### config.mk
export PLATFORM = ihp-sg13g2
export DESIGN_NAME = register_bank_8x_flat
export DESIGN_NICKNAME = d
export VERILOG_FILES = /design/src/rtl/register_bank_8x_if.sv /design/src/rtl/register_bank_8x.sv /design/src/flat_wrapper.sv
export SDC_FILE = /design/constraint.sdc
export NUM_CORES = 1
export LEC_CHECK = 0
export BUFFER_PORTS_ARGS = -buffer_cell sg13g2_buf_2
export CAP_MARGIN = 10
export CORE_UTILIZATION = 50
export DETAILED_ROUTE_END_ITERATION = 7
export MAX_ROUTING_LAYER = Metal4
export PLACE_DENSITY = 0.85
export RECOVER_POWER = 100
export SYNTH_ARGS = -nofsm -noshare
export SYNTH_HDL_FRONTEND = slang
export SYNTH_SLANG_ARGS = --single-unit
### constraint.sdc
create_clock -name clk -period 1.58 [get_ports clk]
set_input_delay 0.316 -clock clk [delete_from_list [all_inputs] [get_ports clk]]
set_output_delay 0.316 -clock clk [all_outputs]
set_load 0.005 [all_outputs]
### src/rtl/register_bank_8x_if.sv
// Bundle between the register bank and its neighbours: ALU write-back,
// issue/decode operand selects, and the register outputs to the operand muxes.
interface register_bank_8x_if #(
  parameter int unsigned WORD_SIZE = 8
);

  // Write-back from the ALU output demux
  logic                 wr_en;
  logic [3:0]           wr_sel;
  logic [WORD_SIZE-1:0] wr_data;

  // Issue / decode
  logic                 issue_en;
  logic [3:0]           issue_sel;
  logic [2:0]           src_sel_a;
  logic [3:0]           src_sel_b;

  // Register contents to the side-A / side-B operand muxes
  logic [WORD_SIZE-1:0] q_a;
  logic [WORD_SIZE-1:0] q_b;
  logic [WORD_SIZE-1:0] q_c;
  logic [WORD_SIZE-1:0] q_d;
  logic [WORD_SIZE-1:0] q_e;
  logic [WORD_SIZE-1:0] q_f;
  logic [WORD_SIZE-1:0] q_g;
  logic [WORD_SIZE-1:0] q_h;

  // Scoreboard view
  logic [7:0]           pending;
  logic                 stall;

  // Pipeline side: drives write-back and issue, observes the bank
  modport master (
    output wr_en, wr_sel, wr_data,
    output issue_en, issue_sel, src_sel_a, src_sel_b,
    input  q_a, q_b, q_c, q_d, q_e, q_f, q_g, q_h,
    input  pending, stall
  );

  // Register bank side
  modport slave (
    input  wr_en, wr_sel, wr_data,
    input  issue_en, issue_sel, src_sel_a, src_sel_b,
    output q_a, q_b, q_c, q_d, q_e, q_f, q_g, q_h,
    output pending, stall
  );

endinterface

### src/rtl/register_bank_8x.sv
// Eight-entry register bank (A..H) with a pending-write scoreboard and stall.
// Optional same-cycle write-back forwarding is enabled by defining
// REGBANK_BYPASS_EN; without it the outputs show the stored registers only.
module register_bank_8x #(
  parameter int unsigned WORD_SIZE = 8
) (
  input  logic             clk,
  input  logic             rst_n,
  register_bank_8x_if.slave bus
);

  localparam int unsigned NREG  = 8;
  localparam int unsigned SEL_W = 4;

  typedef logic [WORD_SIZE-1:0] word_t;

  word_t [NREG-1:0] regs_q;
  word_t [NREG-1:0] regs_d;
  word_t [NREG-1:0] q_view;
  logic  [NREG-1:0] pending_q;
  logic  [NREG-1:0] pending_d;
  logic  [NREG-1:0] wr_hit;
  logic  [NREG-1:0] set_hit;
  logic  [NREG-1:0] stall_mask;
  logic             dep_a;
  logic             dep_b;

  // One-hot decode of write-back target and issue destination; codes >= 8 hit nothing
  always_comb begin
    wr_hit  = '0;
    set_hit = '0;
    for (int i = 0; i < int'(NREG); i++) begin
      wr_hit[i]  = bus.wr_en    && (bus.wr_sel    == SEL_W'(i));
      set_hit[i] = bus.issue_en && (bus.issue_sel == SEL_W'(i));
    end
  end

  // Next state: write data into the target, issue sets pending with priority over clear
  always_comb begin
    regs_d    = regs_q;
    pending_d = pending_q;
    for (int i = 0; i < int'(NREG); i++) begin
      if (wr_hit[i]) begin
        regs_d[i] = bus.wr_data;
      end
      if (set_hit[i]) begin
        pending_d[i] = 1'b1;
      end else if (wr_hit[i]) begin
        pending_d[i] = 1'b0;
      end
    end
  end

  // State registers
  always_ff @(posedge clk or negedge rst_n) begin
    if (!rst_n) begin
      regs_q    <= '0;
      pending_q <= '0;
    end else begin
      regs_q    <= regs_d;
      pending_q <= pending_d;
    end
  end

`ifdef REGBANK_BYPASS_EN
  // Forward the write-back value and hide pending bits that retire this cycle,
  // unless the same register is being reissued right now
  always_comb begin
    q_view     = regs_q;
    stall_mask = pending_q & ~(wr_hit & ~set_hit);
    for (int i = 0; i < int'(NREG); i++) begin
      if (wr_hit[i]) begin
        q_view[i] = bus.wr_data;
      end
    end
  end
`else
  // No forwarding: outputs and stall use stored state only
  always_comb begin
    q_view     = regs_q;
    stall_mask = pending_q;
  end
`endif

  // Operand hazard check; side-B codes 8..15 (IMM8 / NC) never depend on a register
  always_comb begin
    dep_a = stall_mask[bus.src_sel_a];
    dep_b = 1'b0;
    if (!bus.src_sel_b[3]) begin
      dep_b = stall_mask[bus.src_sel_b[2:0]];
    end
  end

  assign bus.stall   = dep_a | dep_b;
  assign bus.pending = pending_q;

  assign bus.q_a = q_view[0];
  assign bus.q_b = q_view[1];
  assign bus.q_c = q_view[2];
  assign bus.q_d = q_view[3];
  assign bus.q_e = q_view[4];
  assign bus.q_f = q_view[5];
  assign bus.q_g = q_view[6];
  assign bus.q_h = q_view[7];

endmodule

### src/flat_wrapper.sv
// flat-port wrapper written by rule: the top's interface ports become plain ports
module register_bank_8x_flat 
#(
  parameter int unsigned WORD_SIZE = 8
)
  (clk, rst_n, bus_wr_en, bus_wr_sel, bus_wr_data, bus_issue_en, bus_issue_sel, bus_src_sel_a, bus_src_sel_b, bus_q_a, bus_q_b, bus_q_c, bus_q_d, bus_q_e, bus_q_f, bus_q_g, bus_q_h, bus_pending, bus_stall);
  register_bank_8x_if #(.WORD_SIZE(WORD_SIZE)) bus_i ();
  input  logic clk;
  input  logic rst_n;
  input wire logic [$bits(bus_i.wr_en)-1:0] bus_wr_en;
  input wire logic [$bits(bus_i.wr_sel)-1:0] bus_wr_sel;
  input wire logic [$bits(bus_i.wr_data)-1:0] bus_wr_data;
  input wire logic [$bits(bus_i.issue_en)-1:0] bus_issue_en;
  input wire logic [$bits(bus_i.issue_sel)-1:0] bus_issue_sel;
  input wire logic [$bits(bus_i.src_sel_a)-1:0] bus_src_sel_a;
  input wire logic [$bits(bus_i.src_sel_b)-1:0] bus_src_sel_b;
  output wire logic [$bits(bus_i.q_a)-1:0] bus_q_a;
  output wire logic [$bits(bus_i.q_b)-1:0] bus_q_b;
  output wire logic [$bits(bus_i.q_c)-1:0] bus_q_c;
  output wire logic [$bits(bus_i.q_d)-1:0] bus_q_d;
  output wire logic [$bits(bus_i.q_e)-1:0] bus_q_e;
  output wire logic [$bits(bus_i.q_f)-1:0] bus_q_f;
  output wire logic [$bits(bus_i.q_g)-1:0] bus_q_g;
  output wire logic [$bits(bus_i.q_h)-1:0] bus_q_h;
  output wire logic [$bits(bus_i.pending)-1:0] bus_pending;
  output wire logic [$bits(bus_i.stall)-1:0] bus_stall;
  assign bus_i.wr_en = bus_wr_en;
  assign bus_i.wr_sel = bus_wr_sel;
  assign bus_i.wr_data = bus_wr_data;
  assign bus_i.issue_en = bus_issue_en;
  assign bus_i.issue_sel = bus_issue_sel;
  assign bus_i.src_sel_a = bus_src_sel_a;
  assign bus_i.src_sel_b = bus_src_sel_b;
  assign bus_q_a = bus_i.q_a;
  assign bus_q_b = bus_i.q_b;
  assign bus_q_c = bus_i.q_c;
  assign bus_q_d = bus_i.q_d;
  assign bus_q_e = bus_i.q_e;
  assign bus_q_f = bus_i.q_f;
  assign bus_q_g = bus_i.q_g;
  assign bus_q_h = bus_i.q_h;
  assign bus_pending = bus_i.pending;
  assign bus_stall = bus_i.stall;
  register_bank_8x #(.WORD_SIZE(WORD_SIZE)) u_core (.clk(clk), .rst_n(rst_n), .bus(bus_i));
endmodule
== Word-level counts from Yosys, hierarchy flattened ==
Index checks and enable logic that the tools add are counted.

* Register bits: 72
* Input port bits: 27
* Output and inout port bits: 73
* Logic and storage cells: 80

* Order comparisons: 2
* Eq/ne operators: 14
* Muxes and demuxes: 21
* Bitwise operators: 1
* Reductions and logical operators: 26

{| class="wikitable"
|+ Operators by type and width
! cell !! count
|-
| $eq 4x3->1 const B || 8
|-
| $mux 1 || 19
|-
| $eq 4x2->1 const B || 4
|-
| $logic_and 1x1->1 || 16
|-
| $reduce_bool 2->1 || 8
|-
| $eq 4x1->1 const B || 2
|-
| $logic_not 4->1 || 2
|-
| $lt 3x4->1 const B || 2
|-
| $bmux 1 s3 || 2
|-
| $or 1x1->1 || 1
|}

== Depth between registers and ports, before layout ==
Gate-level depths: netlist of the first run.

* Depth in word-level cells: 4
* Mapped depth: 5
* Mapped depth without buffers: 4

== Least setup slack after synthesis of the first run ==
OpenSTA, ideal clock, no wires.

* Path kind: input port to flip-flop
* From: input bus_wr_sel[1]
* To: register u_core.regs_q (netlist bit u_core.bus.q_b[0])
* Setup time: 122 ps
* Data arrival time: 1013 ps
* Required time: 1458 ps
* Slack: 445 ps
* Stages: 3
* Path buffers: 0
* Cells stage by stage: nand2b_2 > nor4_2 > mux2_1

* Cells in the longest elaborated chain, start to end: 2

{| class="wikitable"
|+ Ends and longest elaborated chain
! item !! RTL line !! source
|-
| start, declared || flat_wrapper.sv:11 || <nowiki>input wire logic [$bits(bus_i.wr_sel)-1:0] bus_wr_sel;</nowiki>
|-
| $eq 4x1->1 || register_bank_8x.sv:33 || <nowiki>wr_hit[i] = bus.wr_en && (bus.wr_sel == SEL_W'(i));</nowiki>
|-
| $logic_and 1x1->1 || register_bank_8x.sv:33 ||
|-
| end signal, assigned || register_bank_8x.sv:60 || <nowiki>regs_q <= regs_d;</nowiki>
|-
| end, declared || register_bank_8x.sv:17 || <nowiki>word_t [NREG-1:0] regs_q;</nowiki>
|}

No other way between the ends.
A chain may end at the register's enable or synchronous reset.

== Worst setup path in the final report of the first run ==
* From: register u_core.pending_q[6] (netlist: u_core.bus.pending[6])
* To: output bus_stall

* Cells in the longest elaborated chain, start to end: 4
* Elaborated cells on any way between the ends: 6
* Classes of those cells: 5 x mux; 1 x bitwise

{| class="wikitable"
|+ Ends and longest elaborated chain
! item !! RTL line !! source
|-
| start, declared || register_bank_8x.sv:20 || <nowiki>logic [NREG-1:0] pending_q;</nowiki>
|-
| start signal, assigned || register_bank_8x.sv:61 || <nowiki>pending_q <= pending_d;</nowiki>
|-
| $bmux 1 s3 || register_bank_8x.sv:90 || <nowiki>dep_b = stall_mask[bus.src_sel_b[2:0]];</nowiki>
|-
| $mux 1 (implied by the code) || register_bank_8x.sv:90 ||
|-
| $mux 1 || register_bank_8x.sv:89 || <nowiki>if (!bus.src_sel_b[3]) begin</nowiki>
|-
| $or 1x1->1 (*) || register_bank_8x.sv:94 || <nowiki>assign bus.stall = dep_a | dep_b;</nowiki>
|-
| end, declared || flat_wrapper.sv:26 || <nowiki>output wire logic [$bits(bus_i.stall)-1:0] bus_stall;</nowiki>
|}

Every way passes the cells marked *; elsewhere a longest branch is shown, timed or not. The select of a mux whose other input is x is not followed.

==> flow_metrics.py, run 1 <==
metrics = {
    "status": {
        "status": "finished, violations left",
        "violations": "fanout limit",
    },
    "critical_path": {
        "cp.required_ns": 1.26,
        "r2r_start": "u_core.bus.pending[6]",
        "critical_path.cell_chain": "mux2_1 -> nor2_1 -> a221oi_1 -> a21o_1 -> buf_1",
        "startpoint_type": "flip-flop",
        "slowest_stage": "dfrbpq_1",
        "timing.critical_path.max_delay_family": "compound AO/OA/AOI/OAI gates",
        "critPathMaxFanout": 4,
        "worst-setup-path-type": "flip-flop to primary output",
        "critical_path.startpoint": "u_core.bus.pending[6]",
        "cp.arrival_ns": 1.08,
        "slowest_delay_ns": 0.23,
        "crit_buf_inv": 1,
        "endpoint_kind": "primary output",
    },
    "sta": {
        "maxSlewHeadroom_pct": 77.0,
        "finalSetupTns_ns": 0,
        "drv_fanout": 1,
        "timing.final.ws_setup_ns": 0.180,
        "hold_viol": 0,
        "slew_viol_final": 0,
        "setup_violations": 0,
        "worst_pin_slew_ns": 0.576,
        "max_freq_mhz": 714,
        "fin_crit_sh_pct": 88.6,
        "clock_skew_ns": 0,
        "min_period_ns": 1.40,
        "rsz0062_at_grt": "false",
    },
    "cells_and_area": {
        "drive_above_1_share_pct": 11.6,
        "antennaDiodeCount": 0,
        "nets": 357,
        "area_growth_pct": 24.3,
    },
    "pwr": {
        "pwr-share-comb_pct": 12.2,
        "internal_power_uw": 4130,
        "p_per_area_nw_per_um2": 761,
        "switching_share_pct": 18.1,
        "p_switching_uw": 915,
        "seq_power_share_pct": 62.6,
        "clkPwrFrac_pct": 25.2,
        "ir_worst_vdd_uv": 6300,
        "power.leakage_uw": 0.257,
    },
    "global_route": {
        "grt_max_degree": 17,
        "antenna_found_initial": 0,
        "track_usage_pct": 11.6,
        "grt_util_metal3_pct": 13.0,
        "metal4_usage_pct": 0,
        "first_global_vias": 2265,
        "grt_busiest_layer": "Metal2",
        "grt-ovfl-total": 0,
        "grt_first_pass_wirelength_mm": 17.0,
        "use_metal2_pct": 21.5,
    },
    "drt": {
        "num_vias": 2023,
        "ant_nets": 0,
        "drt-total-wl_mm": 11.4,
        "wl_per_cell_um": 34.0,
        "drc": 0,
        "wl_metal3_mm": 5.14,
        "avgViaCountPerCell": 6.02,
        "drt-initial-drc-count": 90,
        "firstDrtPassIters": 4,
        "metal2_length_mm": 6.21,
        "wl_metal4_um": 91,
    },
    "placement": {
        "dp_hpwl_mm": 8.89,
        "gp_congestion": 0.677,
        "pre_cts_ws_ns": 0.310,
        "portBuffers": 99,
    },
    "clocking": {
        "cts.clk_slew.worst_paths_ns": 0.03,
        "cts_hold_buf": 0,
        "clk_latency_ns": 0.33,
        "clk_path_buf_depth": 2,
        "cts-resized-gates": 0,
        "root_buffer": "buf_4",
        "cts_made_buffers": 17,
        "cts.sinks": 72,
        "htreeDepth": 4,
        "cts_setup_buffers": 0,
        "cts_tree": "built",
    },
    "synthesis": {
        "ys_top_cells_by_count": "dfrbpq_1 (72), mux2_1 (66), nand2b_1 (11)",
        "yosysTopAreaCell": "dfrbpq_1",
        "synth_area_um2": 5330,
        "synth_seq_cells": 72,
        "yosysTopAreaCellShare_pct": 66.2,
        "synthCells": 185,
        "synth_most_common_cell": "dfrbpq_1",
        "synth_cell_type_count": 19,
        "seq_area_frac_synth_pct": 66.2,
        "ys_warn_count": 1,
        "syn_nets": 212,
        "ys_top_cells_by_area": "dfrbpq_1 (66%), mux2_1 (22%), mux4_1 (2.1%)",
        "ys.flop_type": "dfrbpq_1",
        "avgSynthCellArea_um2": 28.8,
    },
    "die": {
        "rows": 26,
        "initial_core_util_pct": 52.8,
        "fp.dieW_um": 138,
        "die_height_um": 138,
        "taps": 0,
        "ioPinCount": 100,
        "core_area_um2": 10100,
        "die_area_um2": 19100,
    },
    "hold_path": {
        "hold_start": "bus_issue_sel[1]",
        "hold_path.class": "input port to flip-flop",
    },
    "job": {
        "drv_cap": 0,
    },
}
## kinds of logic after synthesis
family / count (synthesis) / synth area share [%]
buffers and inverters: 2 / 0.545
flip-flops: 72 / 66.2
multiplexers: 69 / 24.6
AND/OR/NAND/NOR: 30 / 6.47
AO/OA/AOI/OAI: 12 / 2.21
## registers in the layout, summed over array words and instances (netlist names)
signal / count
u_core.bus.q_f: 8
u_core.bus.q_h: 8
u_core.bus.pending: 8
u_core.bus.q_b: 8
u_core.bus.q_g: 8
u_core.bus.q_e: 8
u_core.bus.q_d: 8
u_core.bus.q_a: 8
u_core.bus.q_c: 8
## path summary, 6_finish.rpt
path	slack, ns	depth (start not counted)	endpoint
max in group asynchronous	0.73	3	u_core.bus.q_g[6]
setup reg to reg	1.10	2	u_core.bus.pending[6]
hold reg to reg	0.31	1	u_core.bus.q_c[2]
hold / removal	0.21	3	u_core.bus.pending[6]
min in group asynchronous	0.35	1	u_core.bus.q_b[3]
setup / recovery	0.18	5	bus_stall
## cells in the final DEF (no fill, tap or decap), drive strengths merged
| master | synthesis | routed |
|---|---|---|
| a21o | 1 | 1 |
| a221oi | 1 | 1 |
| and2 | 1 | 1 |
| buf | 1 | 144 |
| dfrbpq | 72 | 72 |
| inv | 1 | 9 |
| mux2 | 66 | 66 |
| mux4 | 3 | 3 |
| nand2 | 3 | 3 |
| nand2b | 13 | 13 |
| nand3 | 1 | 1 |
| nor2 | 2 | 2 |
| nor2b | 1 | 1 |
| nor3 | 4 | 4 |
| nor4 | 3 | 3 |
| o21ai | 10 | 10 |
| or2 | 2 | 2 |
## worst register-to-register path: stages, from the launching register on
cell	delay [ns]
dfrbpq_1	0.23
nand2b_1	0.08
o21ai_1	0.04
## through the flow
stage	hold WS, ns	cells	util (%)	power [uW]	cell area [um^2]
CTS	0.198	336	68.0	5180	6870
global placement	0.307	311	63.7	3880	6430
finish	0.208	336	65.7	5050	6630
global route	0.192	336	65.7	5230	6630
floorplan	0.295	185	-	3410	5330
detailed placement	0.309	311	63.7	3910	6430
## metal layers
layer | vias up | part of all wire, %
Metal3 | 15 | 45
Metal2 | 976 | 54
Metal5 | - | 0
Metal1 | 1032 | -
Metal4 | 0 | 0.80
## cell type report
class                      instances  area [um^2]
sequential                        72         3530
fill                             497         3470
multi-input combinational        111         1700
timing repair buffer             127          962
clock buffer                      17          392
clock inverter                     8         43.5
inverter                           1         5.44
## power groups by stage
| stage | logic, uW | clock network, uW | registers (uW) |
|---|---|---|---|
| finish | 617 | 1270 | 3160 |
| global route | 691 | 1350 | 3190 |
| floorplan | 268 | 0 | 3140 |
| global placement | 705 | 0 | 3180 |
| CTS | 730 | 1280 | 3170 |
| detailed placement | 728 | 0 | 3190 |
Power figures use the tool's default switching activity.
==> run 2, diff against run 1 <==
--- a/config.mk
+++ b/config.mk
@@ -5,12 +5,13 @@
 export SDC_FILE = /design/constraint.sdc
 export NUM_CORES = 1
 export LEC_CHECK = 0
+export ABC_AREA = 1
 export BUFFER_PORTS_ARGS = -buffer_cell sg13g2_buf_2
 export CAP_MARGIN = 10
 export CORE_UTILIZATION = 50
 export DETAILED_ROUTE_END_ITERATION = 7
 export MAX_ROUTING_LAYER = Metal4
-export PLACE_DENSITY = 0.85
+export PLACE_DENSITY = 0.84
 export RECOVER_POWER = 100
 export SYNTH_ARGS = -nofsm -noshare
 export SYNTH_HDL_FRONTEND = slang
==> flow_metrics.py, run 2 <==
metrics = {
    "clocking": {
        "clk_latency_ns": 0.33,
        "root_buffer": "buf_4",
        "cts_made_buffers": 17,
        "cts_setup_buffers": 0,
        "htreeDepth": 4,
        "cts.clk_slew.worst_paths_ns": 0.03,
        "cts-resized-gates": 0,
        "clk_path_buf_depth": 2,
        "cts.sinks": 72,
        "cts_hold_buf": 0,
        "cts_tree": "built",
    },
    "sta": {
        "hold_viol": 0,
        "max_freq_mhz": 761,
        "fin_crit_sh_pct": 83.2,
        "slew_viol_final": 0,
        "clock_skew_ns": 0,
        "setup_violations": 0,
        "rsz0062_at_grt": "false",
        "worst_pin_slew_ns": 0.432,
        "min_period_ns": 1.31,
        "timing.final.ws_setup_ns": 0.265,
        "maxSlewHeadroom_pct": 82.8,
        "drv_fanout": 1,
        "finalSetupTns_ns": 0,
    },
    "die": {
        "rows": 27,
        "core_area_um2": 10600,
        "fp.dieW_um": 140,
        "die_height_um": 140,
        "die_area_um2": 19500,
        "initial_core_util_pct": 51.5,
        "taps": 0,
        "ioPinCount": 100,
    },
    "global_route": {
        "track_usage_pct": 11.9,
        "grt_max_degree": 17,
        "first_global_vias": 2666,
        "antenna_found_initial": 0,
        "grt-ovfl-total": 0,
        "grt_first_pass_wirelength_mm": 18.1,
    },
    "critical_path": {
        "cpMostUsedCell": "nand2_1",
        "timing.critical_path.max_delay_family": "flip-flops",
        "slowest_stage": "dfrbpq_1",
        "crit_buf_inv": 2,
        "worst-setup-path-type": "flip-flop to primary output",
        "critPathMaxFanout": 3,
        "endpoint_kind": "primary output",
        "slowest_delay_ns": 0.17,
        "cp.arrival_ns": 1.00,
        "cp.required_ns": 1.26,
        "critical_path.cell_chain": "inv_1 -> o21ai_1 -> o21ai_1 -> nand2_1 -> nand2_1 -> nand2_1 -> buf_1",
        "startpoint_type": "flip-flop",
        "r2r_slack_ns": 1.09,
    },
    "job": {
        "drv_cap": 0,
    },
    "synthesis": {
        "ys_warn_count": 1,
        "syn_nets": 334,
        "ys_top_cells_by_count": "dfrbpq_1 (72), nand2_1 (52), o21ai_1 (42)",
        "synth_cell_type_count": 18,
        "avgSynthCellArea_um2": 17.8,
        "synth_most_common_cell": "dfrbpq_1",
        "ys.flop_type": "dfrbpq_1",
        "yosysTopAreaCellShare_pct": 64.4,
        "yosysTopAreaCell": "dfrbpq_1",
        "seq_area_frac_synth_pct": 64.4,
        "synthCells": 307,
        "synth_seq_cells": 72,
        "ys_top_cells_by_area": "dfrbpq_1 (64%), o21ai_1 (7.0%), nand2_1 (6.9%)",
        "synth_area_um2": 5480,
    },
    "cells_and_area": {
        "layout_common_cells": "buf_1 (107), dfrbpq_1 (72), nand2_1 (56), o21ai_1 (42), inv_1 (40)",
        "area_growth_pct": 22.8,
        "post_layout_nonfiller_instances": 454,
        "final_common_cell": "buf_1",
        "antennaDiodeCount": 0,
        "design_area_um2": 6730,
        "drive_above_1_share_pct": 9.25,
        "nets": 475,
    },
    "placement": {
        "dp.cells": 429,
        "pre_cts_ws_ns": 0.256,
        "dp_hpwl_mm": 9.47,
        "portBuffers": 99,
        "gp_congestion": 0.666,
        "dpl_cell_area_um2": 6480,
    },
    "status": {
        "status": "finished, violations left",
        "violations": "fanout limit",
    },
    "drt": {
        "wl_metal4_um": 267,
        "metal2_length_mm": 6.31,
        "drt-total-wl_mm": 12.0,
        "ant_nets": 0,
        "wl_per_cell_um": 26.5,
        "avgViaCountPerCell": 5.72,
        "firstDrtPassIters": 4,
        "num_vias": 2598,
        "wl_metal3_mm": 5.45,
        "drc": 0,
        "drt-initial-drc-count": 163,
    },
    "pwr": {
        "power.leakage_uw": 0.275,
        "p_per_area_nw_per_um2": 735,
        "ir_worst_vdd_uv": 6460,
    },
    "hold_path": {
        "hold_path.class": "input port to flip-flop",
    },
}
run 2: area by class of cell:
cell class | count | area (um^2)
clock inverter | 8 | 43.5
timing repair buffer | 131 | 994
inverter | 32 | 174
fill | 585 | 3900
multi-input combinational | 194 | 1600
clock buffer | 17 | 392
sequential | 72 | 3530
run 2: worst reg2reg max path, delay by kind of cell, from the launching register on:
| kind | cells | stage delay [ns] |
|---|---|---|
| compound gates | 1 | 0.09 |
| flops | 1 | 0.20 |
| buf+inv | 1 | 0.07 |
run 2: stage by stage:
| step | hold WS (ns) | utilization (%) | power [uW] |
|---|---|---|---|
| 2_1_floorplan | 0.275 | - | 3330 |
| 3_3_place_gp | 0.277 | 60.9 | 3770 |
| 3_5_place_dp | 0.282 | 60.9 | 3810 |
| 4_1_cts | 0.154 | 65.0 | 5070 |
| 5_1_grt | 0.148 | 63.3 | 5160 |
| 6_report | 0.171 | 63.3 | 4940 |
run 2: logic make-up (layout without fill, tap and decap cells):
kind of cell,Yosys count,count (layout),synth area share [%]
AOI/OAI and AO/OA,75,75,12.5
buffers and inverters,41,188,5.56
and+or+nand+nor,119,119,17.5
DFF,72,72,64.4
run 2: routing by layer:
| metal | part of all wire [%] | track usage, % | vias up |
|---|---|---|---|
| Metal1 | - | - | 1348 |
| Metal5 | 0 | - | - |
| Metal4 | 2.2 | 0.287 | 0 |
| Metal3 | 45 | 13.8 | 40 |
| Metal2 | 52 | 21.1 | 1210 |
run 2: final timing paths:
kind | start | cells past startpoint | endpoint
max | u_core.bus.pending[4] | 7 | bus_stall
min | bus_issue_sel[1] | 3 | u_core.bus.pending[7]
max reg2reg | u_core.bus.pending[6] | 2 | u_core.bus.pending[6]
min reg2reg | u_core.bus.q_b[2] | 2 | u_core.bus.q_b[2]
max in group asynchronous | rst_n | 3 | u_core.bus.q_a[7]
min in group asynchronous | rst_n | 1 | u_core.bus.q_h[1]
run 2: where the power goes:
group	switching, uW	internal (uW)
combinational	332	264
sequential	141	2950
clock	478	777
